==> src/rtl/race_pkg.sv <==
// race_pkg: shared types and constants for the lane-racing game controller.
//   race_state_t  game state encoding (IDLE/RUN/CRASH, 3 is unused)
//   lane / sprite / screen constants, LFSR seed
//   rnd_to_lane   maps two random bits onto a lane index
package race_pkg;

  typedef enum logic [1:0] {
    ST_IDLE  = 2'd0,
    ST_RUN   = 2'd1,
    ST_CRASH = 2'd2,
    ST_BAD   = 2'd3
  } race_state_t;

  localparam logic [9:0]  LANE_L_X    = 10'd197;
  localparam logic [9:0]  LANE_C_X    = 10'd279;
  localparam logic [9:0]  LANE_R_X    = 10'd361;
  localparam logic [9:0]  CAR_Y_POS   = 10'd357;
  localparam logic [9:0]  SPR_H_LINES = 10'd121;
  localparam logic [9:0]  SCREEN_H    = 10'd480;
  localparam logic [15:0] LFSR_SEED   = 16'hACE1;

  localparam logic [1:0] LANE_IDX_L = 2'd0;
  localparam logic [1:0] LANE_IDX_C = 2'd1;
  localparam logic [1:0] LANE_IDX_R = 2'd2;

  // Four random codes onto three lanes; the spare code favours the centre.
  function automatic logic [1:0] rnd_to_lane(input logic [1:0] rnd);
    return (rnd == 2'd3) ? LANE_IDX_C : rnd;
  endfunction

endpackage

==> src/rtl/race_lfsr16.sv <==
// race_lfsr16: free-running 16-bit Fibonacci LFSR (taps 16,14,13,11).
//   clk    clock, rising edge
//   reset  synchronous, active-high; loads the seed
//   value  current register contents
// The polynomial is maximal length, so a non-zero seed never reaches zero.
module race_lfsr16
  import race_pkg::*;
(
  input  logic        clk,
  input  logic        reset,
  output logic [15:0] value
);

  always_ff @(posedge clk) begin
    if (reset) value <= LFSR_SEED;
    else       value <= {value[14:0], value[15] ^ value[13] ^ value[12] ^ value[10]};
  end

endmodule

==> src/rtl/race_game_ctrl.sv <==
// race_game_ctrl: game-logic controller for a three-lane racing game.
//   vga_clk, reset          pixel clock; synchronous active-high reset
//   left, right, start      asynchronous push-buttons
//   hcount, vcount          raster position from the VGA timing block
//   car_x, car_y            car sprite origin
//   obs_x, obs_y, obs_valid obstacle sprite origin and draw enable
//   scroll_off              road-bar sprite vertical offset
//   state, score            game state and obstacles passed
//   frame_tick              one-cycle strobe once per frame (start of vblank)
// All game state changes only on frame_tick, so the sprites never move
// during active video.
module race_game_ctrl
  import race_pkg::*;
#(
  parameter int LANE_L      = int'(LANE_L_X),
  parameter int LANE_C      = int'(LANE_C_X),
  parameter int LANE_R      = int'(LANE_R_X),
  parameter int CAR_Y       = int'(CAR_Y_POS),
  parameter int SPR_H       = int'(SPR_H_LINES),
  parameter int SCROLL_STEP = 2,
  parameter int OBS_STEP    = 4
) (
  input  logic        vga_clk,
  input  logic        reset,
  input  logic        left,
  input  logic        right,
  input  logic        start,
  input  logic [9:0]  hcount,
  input  logic [9:0]  vcount,
  output logic [9:0]  car_x,
  output logic [9:0]  car_y,
  output logic [9:0]  obs_x,
  output logic [9:0]  obs_y,
  output logic        obs_valid,
  output logic [7:0]  scroll_off,
  output logic [1:0]  state,
  output logic [15:0] score,
  output logic        frame_tick
);

  localparam logic [9:0]  LX_L         = 10'(LANE_L);
  localparam logic [9:0]  LX_C         = 10'(LANE_C);
  localparam logic [9:0]  LX_R         = 10'(LANE_R);
  localparam logic [9:0]  CAR_Y10      = 10'(CAR_Y);
  localparam logic [10:0] CAR_Y11      = 11'(CAR_Y);
  localparam logic [10:0] SPR_H11      = 11'(SPR_H);
  localparam logic [10:0] OBS_STEP11   = 11'(OBS_STEP);
  localparam logic [7:0]  SCROLL_STEP8 = 8'(SCROLL_STEP);

  function automatic logic [9:0] lane_x(input logic [1:0] idx);
    case (idx)
      LANE_IDX_L: lane_x = LX_L;
      LANE_IDX_R: lane_x = LX_R;
      default:    lane_x = LX_C;
    endcase
  endfunction

  logic [15:0] lfsr_val;
  logic        unused_lfsr;

  race_lfsr16 u_lfsr (
    .clk   (vga_clk),
    .reset (reset),
    .value (lfsr_val)
  );

  // Only the low two bits pick a lane.
  assign unused_lfsr = ^lfsr_val[15:2];

  // Button synchronisers: bit 0 left, bit 1 right, bit 2 start.
  // sync3 holds the previous synchronised left/right for edge detection.
  logic [2:0] sync1, sync2;
  logic [1:0] sync3;
  logic       rise_l, rise_r, start_s;
  logic       pend_l, pend_r;

  assign rise_l  = sync2[0] & ~sync3[0];
  assign rise_r  = sync2[1] & ~sync3[1];
  assign start_s = sync2[2];

  always_ff @(posedge vga_clk) begin
    if (reset) begin
      sync1  <= '0;
      sync2  <= '0;
      sync3  <= '0;
      pend_l <= 1'b0;
      pend_r <= 1'b0;
    end else begin
      sync1 <= {start, right, left};
      sync2 <= sync1;
      sync3 <= sync2[1:0];
      // A press arriving on the tick itself is kept for the next frame.
      pend_l <= frame_tick ? rise_l : (pend_l | rise_l);
      pend_r <= frame_tick ? rise_r : (pend_r | rise_r);
    end
  end

  always_ff @(posedge vga_clk) begin
    if (reset) frame_tick <= 1'b0;
    else       frame_tick <= (hcount == 10'd0) && (vcount == SCREEN_H);
  end

  // Candidate post-tick datapath values for the RUN state.
  race_state_t cur_st, nxt_st;
  logic [9:0]  nxt_car_x, nxt_obs_x, nxt_obs_y;
  logic        nxt_valid;
  logic [7:0]  nxt_scroll;
  logic [15:0] nxt_score;
  logic [10:0] obs_y_adv;
  logic        hit;

  always_comb begin
    nxt_car_x  = car_x;
    nxt_obs_x  = obs_x;
    nxt_obs_y  = obs_y;
    nxt_valid  = obs_valid;
    nxt_scroll = scroll_off;
    nxt_score  = score;
    obs_y_adv  = {1'b0, obs_y} + OBS_STEP11;
    hit        = 1'b0;
    if (cur_st == ST_RUN) begin
      nxt_scroll = scroll_off + SCROLL_STEP8;
      if (pend_l && !pend_r) begin
        if (car_x == LX_R)      nxt_car_x = LX_C;
        else if (car_x == LX_C) nxt_car_x = LX_L;
      end else if (pend_r && !pend_l) begin
        if (car_x == LX_L)      nxt_car_x = LX_C;
        else if (car_x == LX_C) nxt_car_x = LX_R;
      end
      if (!obs_valid) begin
        nxt_valid = 1'b1;
        nxt_obs_y = '0;
        nxt_obs_x = lane_x(rnd_to_lane(lfsr_val[1:0]));
      end else if (obs_y_adv >= {1'b0, SCREEN_H}) begin
        nxt_valid = 1'b0;
        nxt_obs_y = '0;
        if (score != 16'hFFFF) nxt_score = score + 16'd1;
      end else begin
        nxt_obs_y = obs_y_adv[9:0];
      end
      // Vertical overlap of two SPR_H-tall sprites, in 11 bits so the sums
      // cannot wrap.
      hit = nxt_valid && (nxt_obs_x == nxt_car_x) &&
            (({1'b0, nxt_obs_y} + SPR_H11) > CAR_Y11) &&
            ({1'b0, nxt_obs_y} < (CAR_Y11 + SPR_H11));
    end
  end

  // FSM: state register
  always_ff @(posedge vga_clk) begin
    if (reset) cur_st <= ST_IDLE;
    else       cur_st <= nxt_st;
  end

  // FSM: next state, only ever moves on frame_tick
  always_comb begin
    nxt_st = cur_st;
    if (frame_tick) begin
      case (cur_st)
        ST_IDLE:  if (start_s) nxt_st = ST_RUN;
        ST_RUN:   if (hit)     nxt_st = ST_CRASH;
        ST_CRASH: if (start_s) nxt_st = ST_IDLE;
        default:               nxt_st = ST_IDLE;
      endcase
    end
  end

  // FSM: outputs
  always_comb begin
    state = cur_st;
    car_y = CAR_Y10;
  end

  // Game datapath. Entering or sitting in IDLE parks the car in the centre
  // and clears the obstacle and score; the road scroll is left where it was.
  always_ff @(posedge vga_clk) begin
    if (reset) begin
      car_x      <= LX_C;
      obs_x      <= LX_C;
      obs_y      <= '0;
      obs_valid  <= 1'b0;
      scroll_off <= '0;
      score      <= '0;
    end else if (frame_tick) begin
      if (nxt_st == ST_IDLE) begin
        car_x     <= LX_C;
        obs_y     <= '0;
        obs_valid <= 1'b0;
        score     <= '0;
      end else begin
        car_x      <= nxt_car_x;
        obs_x      <= nxt_obs_x;
        obs_y      <= nxt_obs_y;
        obs_valid  <= nxt_valid;
        scroll_off <= nxt_scroll;
        score      <= nxt_score;
      end
    end
  end

endmodule

==> config.mk <==
export PLATFORM = asap7
export DESIGN_NAME = race_game_ctrl
export DESIGN_NICKNAME = d
export VERILOG_FILES = /design/src/rtl/race_pkg.sv /design/src/rtl/race_lfsr16.sv /design/src/rtl/race_game_ctrl.sv
export SDC_FILE = /design/constraint.sdc
export NUM_CORES = 1
export LEC_CHECK = 0
export BUFFER_PORTS_ARGS = -buffer_cell BUFx2_ASAP7_75t_R
export CELL_PAD_IN_SITES_DETAIL_PLACEMENT = 1
export CELL_PAD_IN_SITES_GLOBAL_PLACEMENT = 1
export CORE_UTILIZATION = 30
export CORNER = TC
export CTS_CLUSTER_SIZE = 8
export DETAILED_ROUTE_END_ITERATION = 8
export HOLD_SLACK_MARGIN = 8.0
export MAX_ROUTING_LAYER = M5
export PLACE_DENSITY_LB_ADDON = 0.1
export RECOVER_POWER = 25
export SETUP_SLACK_MARGIN = 10.0
export SLEW_MARGIN = 10
export SYNTH_ARGS = -nofsm -noshare
export SYNTH_HDL_FRONTEND = slang
export SYNTH_SLANG_ARGS = --single-unit
==> constraint.sdc <==
# times in ps, capacitances in fF
create_clock -name vga_clk -period 430 [get_ports vga_clk]
set_input_delay 86 -clock vga_clk [delete_from_list [all_inputs] [get_ports vga_clk]]
set_output_delay 86 -clock vga_clk [all_outputs]
set_load 0.5 [all_outputs]
* Word-level counts from Yosys, hierarchy flattened
Index checks and enable logic that the tools add are counted.
Storage, ports and cells: memories kept 0, output and inout bits 68, memory bits (read-only) 0, bits in registers 84, latch bits 0, word-level logic and storage cells 96, bits of input ports 25, memory bits (writable) 0
Cells by class: bitwise operators 10, muxes and demuxes 36, $add $sub $neg 4, divide/modulo/power cells 0, shifts and indexed selects 0, reduce and logical (&&, ||, !) cells 19, multipliers 0, equality and inequality tests 10, magnitude comparators 3
Operators with widths (count):
- $mux 10 | 16
- $mux 16 | 5
- $eq 10x9->1 const B | 3
- $pmux 9 s2 | 1
- $add 16x1->16 const B | 1
- $ne 16x16->1 const B | 1
- $add 10x3->11 const B | 1
- $add 10x7->11 const B | 1
- $ge 11x9->1 const B | 1
- $gt 11x9->1 const B | 1
- $eq 10x10->1 | 1
- $eq 10x8->1 const B | 1
- $logic_not 10->1 | 1
- $lt 10x9->1 const B | 1
- $mux 2 | 5
- $add 8x2->8 const B | 1
- $mux 1 | 8
- $reduce_bool 2->1 | 4
- $eq 2x2->1 const B | 3
- $logic_and 1x1->1 | 6
- $logic_not 2->1 | 3
- $pmux 2 s3 | 1
- $reduce_and 5->1 | 1
- $not 1->1 | 3
- 7 further kinds | 12

* Longest topological paths before layout
Gate-level depths: netlist of the first run.
word-level depth 17, depth in mapped cells 10

* Modules after synthesis
A second synthesis of the first run with hierarchy kept.
Unflattened totals: cells, all modules 523, area, all modules 63.161 um^2
By module, submodules not included:
- race_game_ctrl | cells an instance 470, times used 1, area each 55.594 um^2
- race_lfsr16 | cells an instance 53, times used 1, area each 7.567 um^2

* Worst setup path before layout of the first run
Ideal clock, no wire load.
kind register to register, from reg pend_r, to reg cur_st[1] (netlist: state[1]), stages on the path, launching flop included 9, slack 77.2 ps, data required time 408.4 ps, arrival 331.2 ps, cells stage by stage DFFHQNx1 -> XNOR2x2 -> OR4x1 -> OA21x2 -> OR5x1 -> OA222x2 -> OR4x1 -> OR4x1 -> AOI21x1
On the way: longest elaborated chain between the ends 12, elaborated cells between the ends (all ways) 14, those cells by class eq/ne (1); mux (7); reduce/logical (6)
Ends and longest elaborated chain:
- start: declaration | line race_game_ctrl.sv:75 | logic pend_l, pend_r;
- start signal: assignment | line race_game_ctrl.sv:94 | pend_r <= frame_tick ? rise_r : (pend_r | rise_r);
- $logic_and 1x1->1 or $logic_not 1->1 (tied branches) | line race_game_ctrl.sv:126, race_game_ctrl.sv:123
- $mux 10 or $logic_and 1x1->1 (tied branches) | line race_game_ctrl.sv:126, race_game_ctrl.sv:123
- $mux 10 (*) | line race_game_ctrl.sv:123 | if (pend_l && !pend_r) begin
- $mux 10 (*) | line race_game_ctrl.sv:121 | if (cur_st == ST_RUN) begin
- $eq 10x10->1 (*) | line race_game_ctrl.sv:143 | hit = nxt_valid && (nxt_obs_x == nxt_car_x) &&
- $logic_and 1x1->1 (*) (2 in a row) | line race_game_ctrl.sv:143
- $logic_and 1x1->1 (*) | line race_game_ctrl.sv:144 | (({1'b0, nxt_obs_y} + SPR_H11) > CAR_Y11) &&
- $mux 1 (*) | line race_game_ctrl.sv:121
- $mux 2 (*) | line race_game_ctrl.sv:161 | ST_RUN: if (hit) nxt_st = ST_CRASH;
- $pmux 2 s3 (*) | line race_game_ctrl.sv:159 | case (cur_st)
- $mux 2 (*) | line race_game_ctrl.sv:158 | if (frame_tick) begin
- end signal: assignment | line race_game_ctrl.sv:152 | else cur_st <= nxt_st;
- end: declaration | line race_game_ctrl.sv:104 | race_state_t cur_st, nxt_st;
Mark *: on every way between the ends. The rest lies on a longest branch, timed or not. The select of a mux whose other input is x is not followed. A chain may end at the register's enable or synchronous reset.

* Final worst setup path of the first run
Ends and elaborated chain as after synthesis.

==> flow_metrics.tcl, run 1 <==
set metrics [dict create \
    worst_slew_pin_slew_ps 174 \
    port_buffers 80 \
    fp.dieArea_sq_um 262 \
    grt_pass1_wl_mm 2.26 \
    synth_top_area_share_pct 39.6 \
    final_cell_area_sq_um 70.0 \
    grt.overflow.total 0 \
    synthCells 491 \
    fin_crit_sh_pct 86.8 \
    hold_start "left" \
    synth_common_cells "82 x DFFHQNx1, 68 x INVx1, 36 x AO21x1, 30 x AND2x2" \
    placed_area_sq_um 68.0 \
    first_global_vias 4538 \
    synthesis.area_sq_um 60.3 \
    first_iter_violations 111 \
    slew_violations 0 \
    viasPerCell 6.59 \
    r2r_start "pend_r" \
    ios 93 \
    ys_ff_latch 82 \
    syn_to_final_growth_pct 16.0 \
    rsz0062_at_grt "false" \
    synth-main-ff-cell "DFFHQNx1" \
    min_to "sync1[0]" \
    path_max_fanout 6 \
    grt_use_m3_pct 13.5 \
    outcome "completed" \
    clkTransAtPathRegs_ps 28 \
    min_period_ps 373 \
    cts_setup_buffers 0 \
    peakVddDrop_v 0.00194 \
    m2_usage_pct 15.0 \
    cp_data_arrival_time_ps 424 \
    cts_buffers 9 \
    synth-adder-area-share_pct 0 \
    synthSimpleGateAreaFrac_pct 27.4 \
    h-tree-depth 3 \
    ctsResizeCount 0 \
    initial_core_util_pct 30.4 \
    end_kind "flip-flop" \
    grt_start_max_net_pins 33 \
    yosysMostFrequentCell "DFFHQNx1" \
    antenna_cells 0 \
    busiest_layer "M2" \
    cts_hold_buf 0 \
    drc 0 \
    drive_above_1_share_pct 34.7 \
    nNetsFinal 594 \
    skew_ps 4.53 \
    rrSetupSlack_ps 57 \
    fin_ws_ps 56.9 \
    startpoint_type "flip-flop" \
    avgSynthCellArea_sq_um 0.123 \
    vias 4471 \
    yosysWarningCount 1 \
    crit_type "reg -> reg" \
    cellLeakagePower_nw 67.9 \
    rr_endpoint "state[1]" \
    yosysUniqueCellTypes 36 \
    crit_required_ps 480 \
    coreArea_sq_um 199 \
    hold_path.class "in -> reg" \
    grt_use_m4_pct 1.87 \
    synth_comb_area_leader "simple AND/OR/NAND/NOR gates" \
    holdPathStages 2 \
    hpwl_mm 1.08 \
    grtUsageTotal_pct 8.82 \
    rows 52 \
    clock_latency_ps 66 \
    place.gp.congestion 0.680 \
    drt_wl_total_mm 1.47 \
    hold_ws_ps 36.8 \
    synth_compound_area_share_pct 19.4 \
    slew_headroom_pct 45.5 \
    synth_area_leaders "DFFHQNx1 40%, AO21x1 5.2%, INVx1 4.9%" \
    fin_tns_setup_ps 0 \
    cts_buffer_depth 2 \
    hold_viol_final 0 \
    preCtsSetupSlack_ps 64.8 \
    fmax_mhz 2680 \
    power.density_nw_per_um2 6240 \
    drtPass1Iterations 4 \
    cts_tree "done" \
    die_y_um 16.2 \
    wire_per_inst_um 2.16 \
    synth_area_leader_cell "DFFHQNx1" \
    ant_nets 0 \
    maxCapViolations 0 \
    root_buffer "BUFx4" \
    crit_path_start "pend_r" \
    cts_num_sinks 82 \
    setup_viol 0 \
    die_x_um 16.2 \
    async_flop_share_pct 0 \
    synth_xor_area_share_pct 3.72 \
    r2r_cells 8 \
    ys_seq_area_share_pct 39.6 \
]
==> cells by family (layout without fill, tap and decap cells) <==
| logic type | count (synthesis) | after routing |
|---|---|---|
| flops | 82 | 82 |
| other cells | 2 | 12 |
| xor+xnor | 14 | 14 |
| compound gates | 108 | 108 |
| buf+inv | 107 | 180 |
| simple gates | 178 | 178 |
==> worst max path at each step <==
stage	to	slack, ps	depth (start not counted)
6_report	state[1]	57	8
5_1_grt	state[1]	47	8
4_1_cts	state[1]	60	8
3_5_place_dp	state[1]	65	8
3_3_place_gp	state[1]	68	8
2_1_floorplan	state[1]	77	8
==> where the power goes <==
part           internal [mW]  leakage [nW]  switching, mW
logic                 0.0182          47.1         0.0195
registers              0.228          18.0        0.00309
clock network         0.0778          2.74         0.0898
total                  0.324          67.9          0.112
==> routing by layer <==
layer  up-vias  wire, um
M1        1806         -
M2        2395       628
M3         205       688
M4          65        86
M5           0        64
M6           0         0
M7           -         0
==> area by class of cell <==
| cell class | instances | area, sq um |
|---|---|---|
| clock buffer | 11 | 1.56 |
| clock inverter | 5 | 0.510 |
| fill | 1194 | 129 |
| inverter | 76 | 3.44 |
| multi-input combinational | 300 | 30.5 |
| sequential | 82 | 23.9 |
| tap | 104 | 3.03 |
| tie | 12 | 0.525 |
| timing repair buffer | 88 | 6.47 |
==> registers in the layout, indices dropped and copies added (netlist names) <==
signal        cells
frame_tick        1
sync2             3
score            16
obs_x            10
scroll_off        7
sync1             3
pend_l            1
state             2
obs_y             9
pend_r            1
u_lfsr.value     16
obs_valid         1
sync3             2
car_x            10
==> placed cells by master (no fill, tap or decap), drive strengths merged <==
| cell | n |
|---|---|
| BUF | 99 |
| DFFHQN | 82 |
| INV | 81 |
| AO21 | 36 |
| AND2 | 31 |
| OR3 | 28 |
| NOR2 | 27 |
| OA21 | 24 |
| NAND2 | 22 |
| AND3 | 20 |
| OR4 | 20 |
| AO32 | 14 |
| OAI21 | 11 |
| OR2 | 9 |
| XNOR2 | 8 |
| AOI21 | 8 |
| AND4 | 7 |
| TIELO | 7 |
| XOR2 | 6 |
| AND5 | 6 |
| OR5 | 5 |
| TIEHI | 5 |
| AO221 | 4 |
| AO22 | 3 |
| NOR3 | 3 |
| AOI22 | 2 |
| OA211 | 2 |
| OA222 | 1 |
| AOI211 | 1 |
| OA31 | 1 |
| OAI22 | 1 |
==> through the flow <==
step / power (mW) / cells / utilization [%]
4_1_cts: 0.441 / 678 / 35.3
3_5_place_dp: 0.279 / 662 / 34.2
5_1_grt: 0.451 / 678 / 35.2
3_3_place_gp: 0.278 / 662 / 34.2
6_report: 0.436 / 678 / 35.2
2_1_floorplan: 0.273 / 501 / -
==> critical path: stages (launching register included) <==
cell and delay, ps:
DFFHQNx1 72, INVx1 30, AND5x1 45, AO32x1 46, AO21x1 46, NOR3x1 19, OR4x1 44, OR4x1 42
AOI21x1 13
No activity file was read; power rests on OpenSTA's default activity.
==> run 2, diff against run 1 <==
--- a/config.mk
+++ b/config.mk
@@ -8,7 +8,7 @@
 export BUFFER_PORTS_ARGS = -buffer_cell BUFx2_ASAP7_75t_R
 export CELL_PAD_IN_SITES_DETAIL_PLACEMENT = 1
 export CELL_PAD_IN_SITES_GLOBAL_PLACEMENT = 1
-export CORE_UTILIZATION = 30
+export CORE_UTILIZATION = 43
 export CORNER = TC
 export CTS_CLUSTER_SIZE = 8
 export DETAILED_ROUTE_END_ITERATION = 8
==> run 2 against run 1 <==
Against the previous run: cell count down 3.1%; cell area fell by 1.2%; fmax shrank 0.32%; worst hold slack worse by 0.48 ps; via count grew 1.2%; largest cell class unchanged; largest power group unchanged.
==> flow_metrics.tcl, run 2 (synthesis results as in run 1) <==
set metrics [dict create \
    peakVddDrop_v 0.00210 \
    first_iter_violations 125 \
    rows 43 \
    first_global_vias 4419 \
    path_max_fanout 6 \
    hpwl_mm 1.00 \
    viasPerCell 6.89 \
    drt_wl_total_mm 1.34 \
    rsz0062_at_grt "false" \
    grt_pass1_wl_mm 2.11 \
    crit_required_ps 479 \
    cts_hold_buf 0 \
    slew_headroom_pct 44.4 \
    drt-m2-wl_um 561 \
    cts_tree "done" \
    cts_setup_buffers 0 \
    clkTransAtPathRegs_ps 26 \
    place.gp.congestion 0.584 \
    min_period_ps 374 \
    hold_ws_ps 36.3 \
    hold_path.class "in -> reg" \
    die_x_um 13.8 \
    r2r_start "pend_r" \
    cellLeakagePower_nw 67.3 \
    clock_latency_ps 65 \
    worst_slew_pin_slew_ps 178 \
    vias 4524 \
    coreArea_sq_um 137 \
    wire_per_inst_um 2.04 \
    holdPathStages 2 \
    rrSetupSlack_ps 56 \
    h-tree-depth 3 \
    initial_core_util_pct 44.2 \
    antenna_cells 0 \
    port_buffers 80 \
    ctsResizeCount 0 \
    power.density_nw_per_um2 6160 \
    maxCapViolations 0 \
    top_regs "score x16, u_lfsr.value x16" \
    root_buffer "BUFx4" \
    grt.overflow.total 0 \
    r2r_cells 8 \
    worstPathCellList "INVx1 -> AND5x1 -> AO32x1 -> AO21x1 -> NOR3x1 -> OR4x1 -> OR4x1 -> AOI21x1" \
    drc 0 \
    fin_tns_setup_ps 0 \
    startpoint_type "flip-flop" \
    skew_ps 3.88 \
    fin_crit_sh_pct 87.0 \
    grtUsageTotal_pct 11.2 \
    crit_type "reg -> reg" \
    crit_family "simple AND/OR/NAND/NOR gates" \
    hold_viol_final 0 \
    cts_buffers 9 \
    setup_viol 0 \
    cts_buffer_depth 2 \
    nNetsFinal 592 \
    cpPeakStageDelay_ps 72 \
    syn_to_final_growth_pct 14.6 \
    ios 93 \
    mostFrequentLayoutCell "BUFx2" \
    m4_length_um 84 \
    crit_path_top_delay_cell "DFFHQNx1" \
    fp.dieArea_sq_um 192 \
    cp_data_arrival_time_ps 423 \
    crit_buf_inv 1 \
    critPathMostFrequentCell "OR4x1" \
    drtPass1Iterations 3 \
    slew_violations 0 \
    die_y_um 13.8 \
    m3RoutedLength_um 642 \
    end_kind "flip-flop" \
    ant_nets 0 \
    cts_num_sinks 82 \
    grt_start_max_net_pins 34 \
    rr_endpoint "state[1]" \
    hold_start "left" \
    outcome "completed" \
    fmax_mhz 2670 \
    drive_above_1_share_pct 34.3 \
    final_cell_mix "83 x BUFx2, 82 x DFFHQNx1, 68 x INVx1" \
    min_to "sync1[0]" \
]
-- run 2: stage by stage --
| stage | instances | cell area, sq um | power, mW | setup WS [ps] | util [%] |
|---|---|---|---|---|---|
| 6_report | 657 | 69.1 | 0.426 | 55.7 | 50.6 |
| 5_1_grt | 657 | 69.1 | 0.436 | 45.0 | 50.6 |
| 4_1_cts | 657 | 69.2 | 0.428 | 60.5 | 50.7 |
| 3_5_place_dp | 642 | 67.3 | 0.278 | 65.1 | 49.3 |
| 3_3_place_gp | 642 | 67.3 | 0.278 | 68.7 | 49.3 |
| 2_1_floorplan | 501 | 60.8 | 0.273 | 77.2 | - |
-- run 2: worst register-to-register path: stages, from the launching register on --
cell,delay [ps]
DFFHQNx1,72
INVx1,29
AND5x1,45
AO32x1,48
AO21x1,48
NOR3x1,19
OR4x1,43
OR4x1,42
AOI21x1,13
-- run 2: cell type report --
class / count / area [sq um]
flip-flops and latches: 82 / 23.9
multi-input cells: 300 / 30.5
tie cells: 12 / 0.525
inverters: 76 / 3.44
fillers: 1002 / 67.5
repair buffers: 86 / 6.31
clock buffers: 12 / 1.68
well taps: 86 / 2.51
clock inverters: 3 / 0.219
-- run 2: how the worst max path moves through the flow --
stage | cells after the start | end | start | slack [ps]
5_1_grt | 8 | state[1] | pend_r | 45
4_1_cts | 8 | state[1] | pend_r | 60
6_report | 8 | state[1] | pend_r | 56
2_1_floorplan | 8 | state[1] | pend_r | 77
3_3_place_gp | 8 | state[1] | pend_r | 69
3_5_place_dp | 8 | state[1] | pend_r | 65
-- run 2: report_power, final --
group          internal (mW)  switching (mW)  leakage, nW
clock network         0.0775          0.0797         2.46
logic                 0.0181          0.0190         46.8
registers              0.228         0.00311         18.0
-- run 2: per-layer routing --
metal  global-route usage [%]  part of all wire, %  up-vias
M5                       3.18                  3.7        0
M2                       19.1                   42     2426
M6                          -                    0        0
M1                          -                    -     1801
M4                       2.14                  6.3       67
M3                       17.3                   48      230
M7                          -                    0        -
==> run 3, diff against run 2 <==
--- a/config.mk
+++ b/config.mk
@@ -13,7 +13,6 @@
 export CTS_CLUSTER_SIZE = 8
 export DETAILED_ROUTE_END_ITERATION = 8
 export HOLD_SLACK_MARGIN = 8.0
-export MAX_ROUTING_LAYER = M5
 export PLACE_DENSITY_LB_ADDON = 0.1
 export RECOVER_POWER = 25
 export SETUP_SLACK_MARGIN = 10.0
==> run 3 against run 2 <==
Against the previous run: clock skew grew 0.62 ps; critical path depth stayed put; power shrank 5.3%; utilization shrank 0.23 points; cell count up 0.15%; fmax decreased by 0.32%; worst hold slack lost 1.8 ps; flip-flop and latch count is the same; via count down 0.91%; cell area is 0.46% lower; global-route usage shrank 2.5 points; highest routed layer unchanged.
==> flow_metrics.tcl, run 3 (synthesis results as in run 1) <==
set metrics [dict create \
    outcome "completed" \
    peakVddDrop_v 0.00204 \
    drtPass1Iterations 3 \
    first_iter_violations 69 \
    h-tree-depth 3 \
    min_period_ps 375 \
    p_int_mw 0.293 \
    worstPathCellList "INVx1 -> AND5x1 -> AO32x1 -> AO21x1 -> NOR3x1 -> OR4x1 -> OR4x1 -> AOI21x1" \
    crit_path_top_delay_cell "DFFHQNx1" \
    skew_ps 4.49 \
    end_kind "flip-flop" \
    power.density_nw_per_um2 5860 \
    register_area_sq_um 23.9 \
    hold_path.class "in -> reg" \
    switchingPower_mw 0.110 \
    ant_nets 0 \
    wire_per_inst_um 2.02 \
    final_cell_mix "83 x BUFx2, 82 x DFFHQNx1, 68 x INVx1" \
    clkTransAtPathRegs_ps 28 \
    root_buffer "BUFx4" \
    grtUsageTotal_pct 8.65 \
    crit_type "reg -> reg" \
    place.gp.congestion 0.554 \
    drive_above_1_share_pct 34.4 \
    port_buffers 80 \
    slew_headroom_pct 42.9 \
    cts_setup_buffers 0 \
    worst_slew_pin_slew_ps 183 \
    hold_viol_final 0 \
    fmax_mhz 2660 \
    fill_cells 973 \
    cpPeakStageDelay_ps 73 \
    grt_start_max_net_pins 34 \
    startpoint_type "flip-flop" \
    grt.overflow.total 0 \
    mostFrequentLayoutCell "BUFx2" \
    slew_violations 0 \
    ctsResizeCount 0 \
    antenna_cells 0 \
    ios 93 \
    cts_hold_buf 0 \
    hpwl_mm 1.00 \
    holdPathStages 2 \
    sw_frac_of_total_pct 27.3 \
    critPathMostFrequentCell "OR4x1" \
    syn_to_final_growth_pct 14.0 \
    cts_buffer_depth 2 \
    drt_wl_total_mm 1.33 \
    drc 0 \
    cellLeakagePower_nw 66.7 \
    viasPerCell 6.81 \
    cp.depth 8 \
    cts_num_sinks 82 \
    rows 43 \
    multi_input_comb_area_sq_um 30.5 \
    crit_buf_inv 1 \
    grt_pass1_wl_mm 2.12 \
    die_y_um 13.8 \
    nNetsFinal 592 \
    r2r_cells 8 \
    fin_tns_setup_ps 0 \
    clock_latency_ps 66 \
    cts_tree "done" \
    coreArea_sq_um 137 \
    fin_crit_sh_pct 87.3 \
    first_global_vias 4463 \
    setup_viol 0 \
    crit_family "simple AND/OR/NAND/NOR gates" \
    top_regs "score x16, u_lfsr.value x16" \
    power_frac_comb_pct 9.2 \
    report.power.total_mw 0.403 \
    p_clk_share_pct 33.4 \
    maxCapViolations 0 \
    cts_buffers 9 \
    fp.dieArea_sq_um 192 \
    cp_data_arrival_time_ps 425 \
    crit_required_ps 480 \
    initial_core_util_pct 44.2 \
    rsz0062_at_grt "false" \
    die_x_um 13.8 \
    path_max_fanout 6 \
    vias 4483 \
    seq_power_share_pct 57.3 \
]
run 3: power by group through the flow:
stage / Sequential [mW] / Clock [mW] / Combinational [mW]
2_1_floorplan: 0.240 / 0 / 0.0326
3_3_place_gp: 0.241 / 0 / 0.0370
3_5_place_dp: 0.241 / 0 / 0.0373
4_1_cts: 0.231 / 0.138 / 0.0375
5_1_grt: 0.231 / 0.146 / 0.0392
6_report: 0.231 / 0.135 / 0.0372
run 3: final timing paths:
check	slack [ps]	startpoint	endpoint
max	55	pend_r	state[1]
min reg2reg	43	u_lfsr.value[14]	u_lfsr.value[15]
min	34	right	sync1[1]
max reg2reg	55	pend_r	state[1]
run 3: final cells by class:
cell class	instances	area share, %
Clock inverter	7	0.953
Timing Repair Buffer	86	9.17
Sequential cell	82	34.7
Tap cell	86	3.64
Multi-Input combinational cell	300	44.4
Clock buffer	9	1.33
Tie cell	12	0.763
Inverter	76	5.00
run 3: worst reg2reg max path: stages, from the launching register on:
cell	delay (ps)
DFFHQNx1	73
INVx1	29
AND5x1	46
AO32x1	47
AO21x1	47
NOR3x1	19
OR4x1	43
OR4x1	42
AOI21x1	13
run 3: per-stage QoR:
stage               setup slack [ps]  instances  util [%]  hold WS [ps]  cell area (sq um)
CTS                             59.2        658      50.4          31.8               68.9
detailed placement              66.0        642      49.3          46.2               67.3
global route                    41.8        658      50.4          28.8               68.8
finish                          54.5        658      50.4          34.5               68.8
floorplan                       77.2        501         -          45.7               60.8
global placement                68.7        642      49.3          45.8               67.3
run 3: routing by layer:
metal	GRT usage (%)	vias up	wire, um
M1	-	1802	-
M2	19.0	2400	536
M3	17.1	218	647
M4	3.38	63	98
M5	2.80	0	49
M6	0	0	0
M7	0	-	0
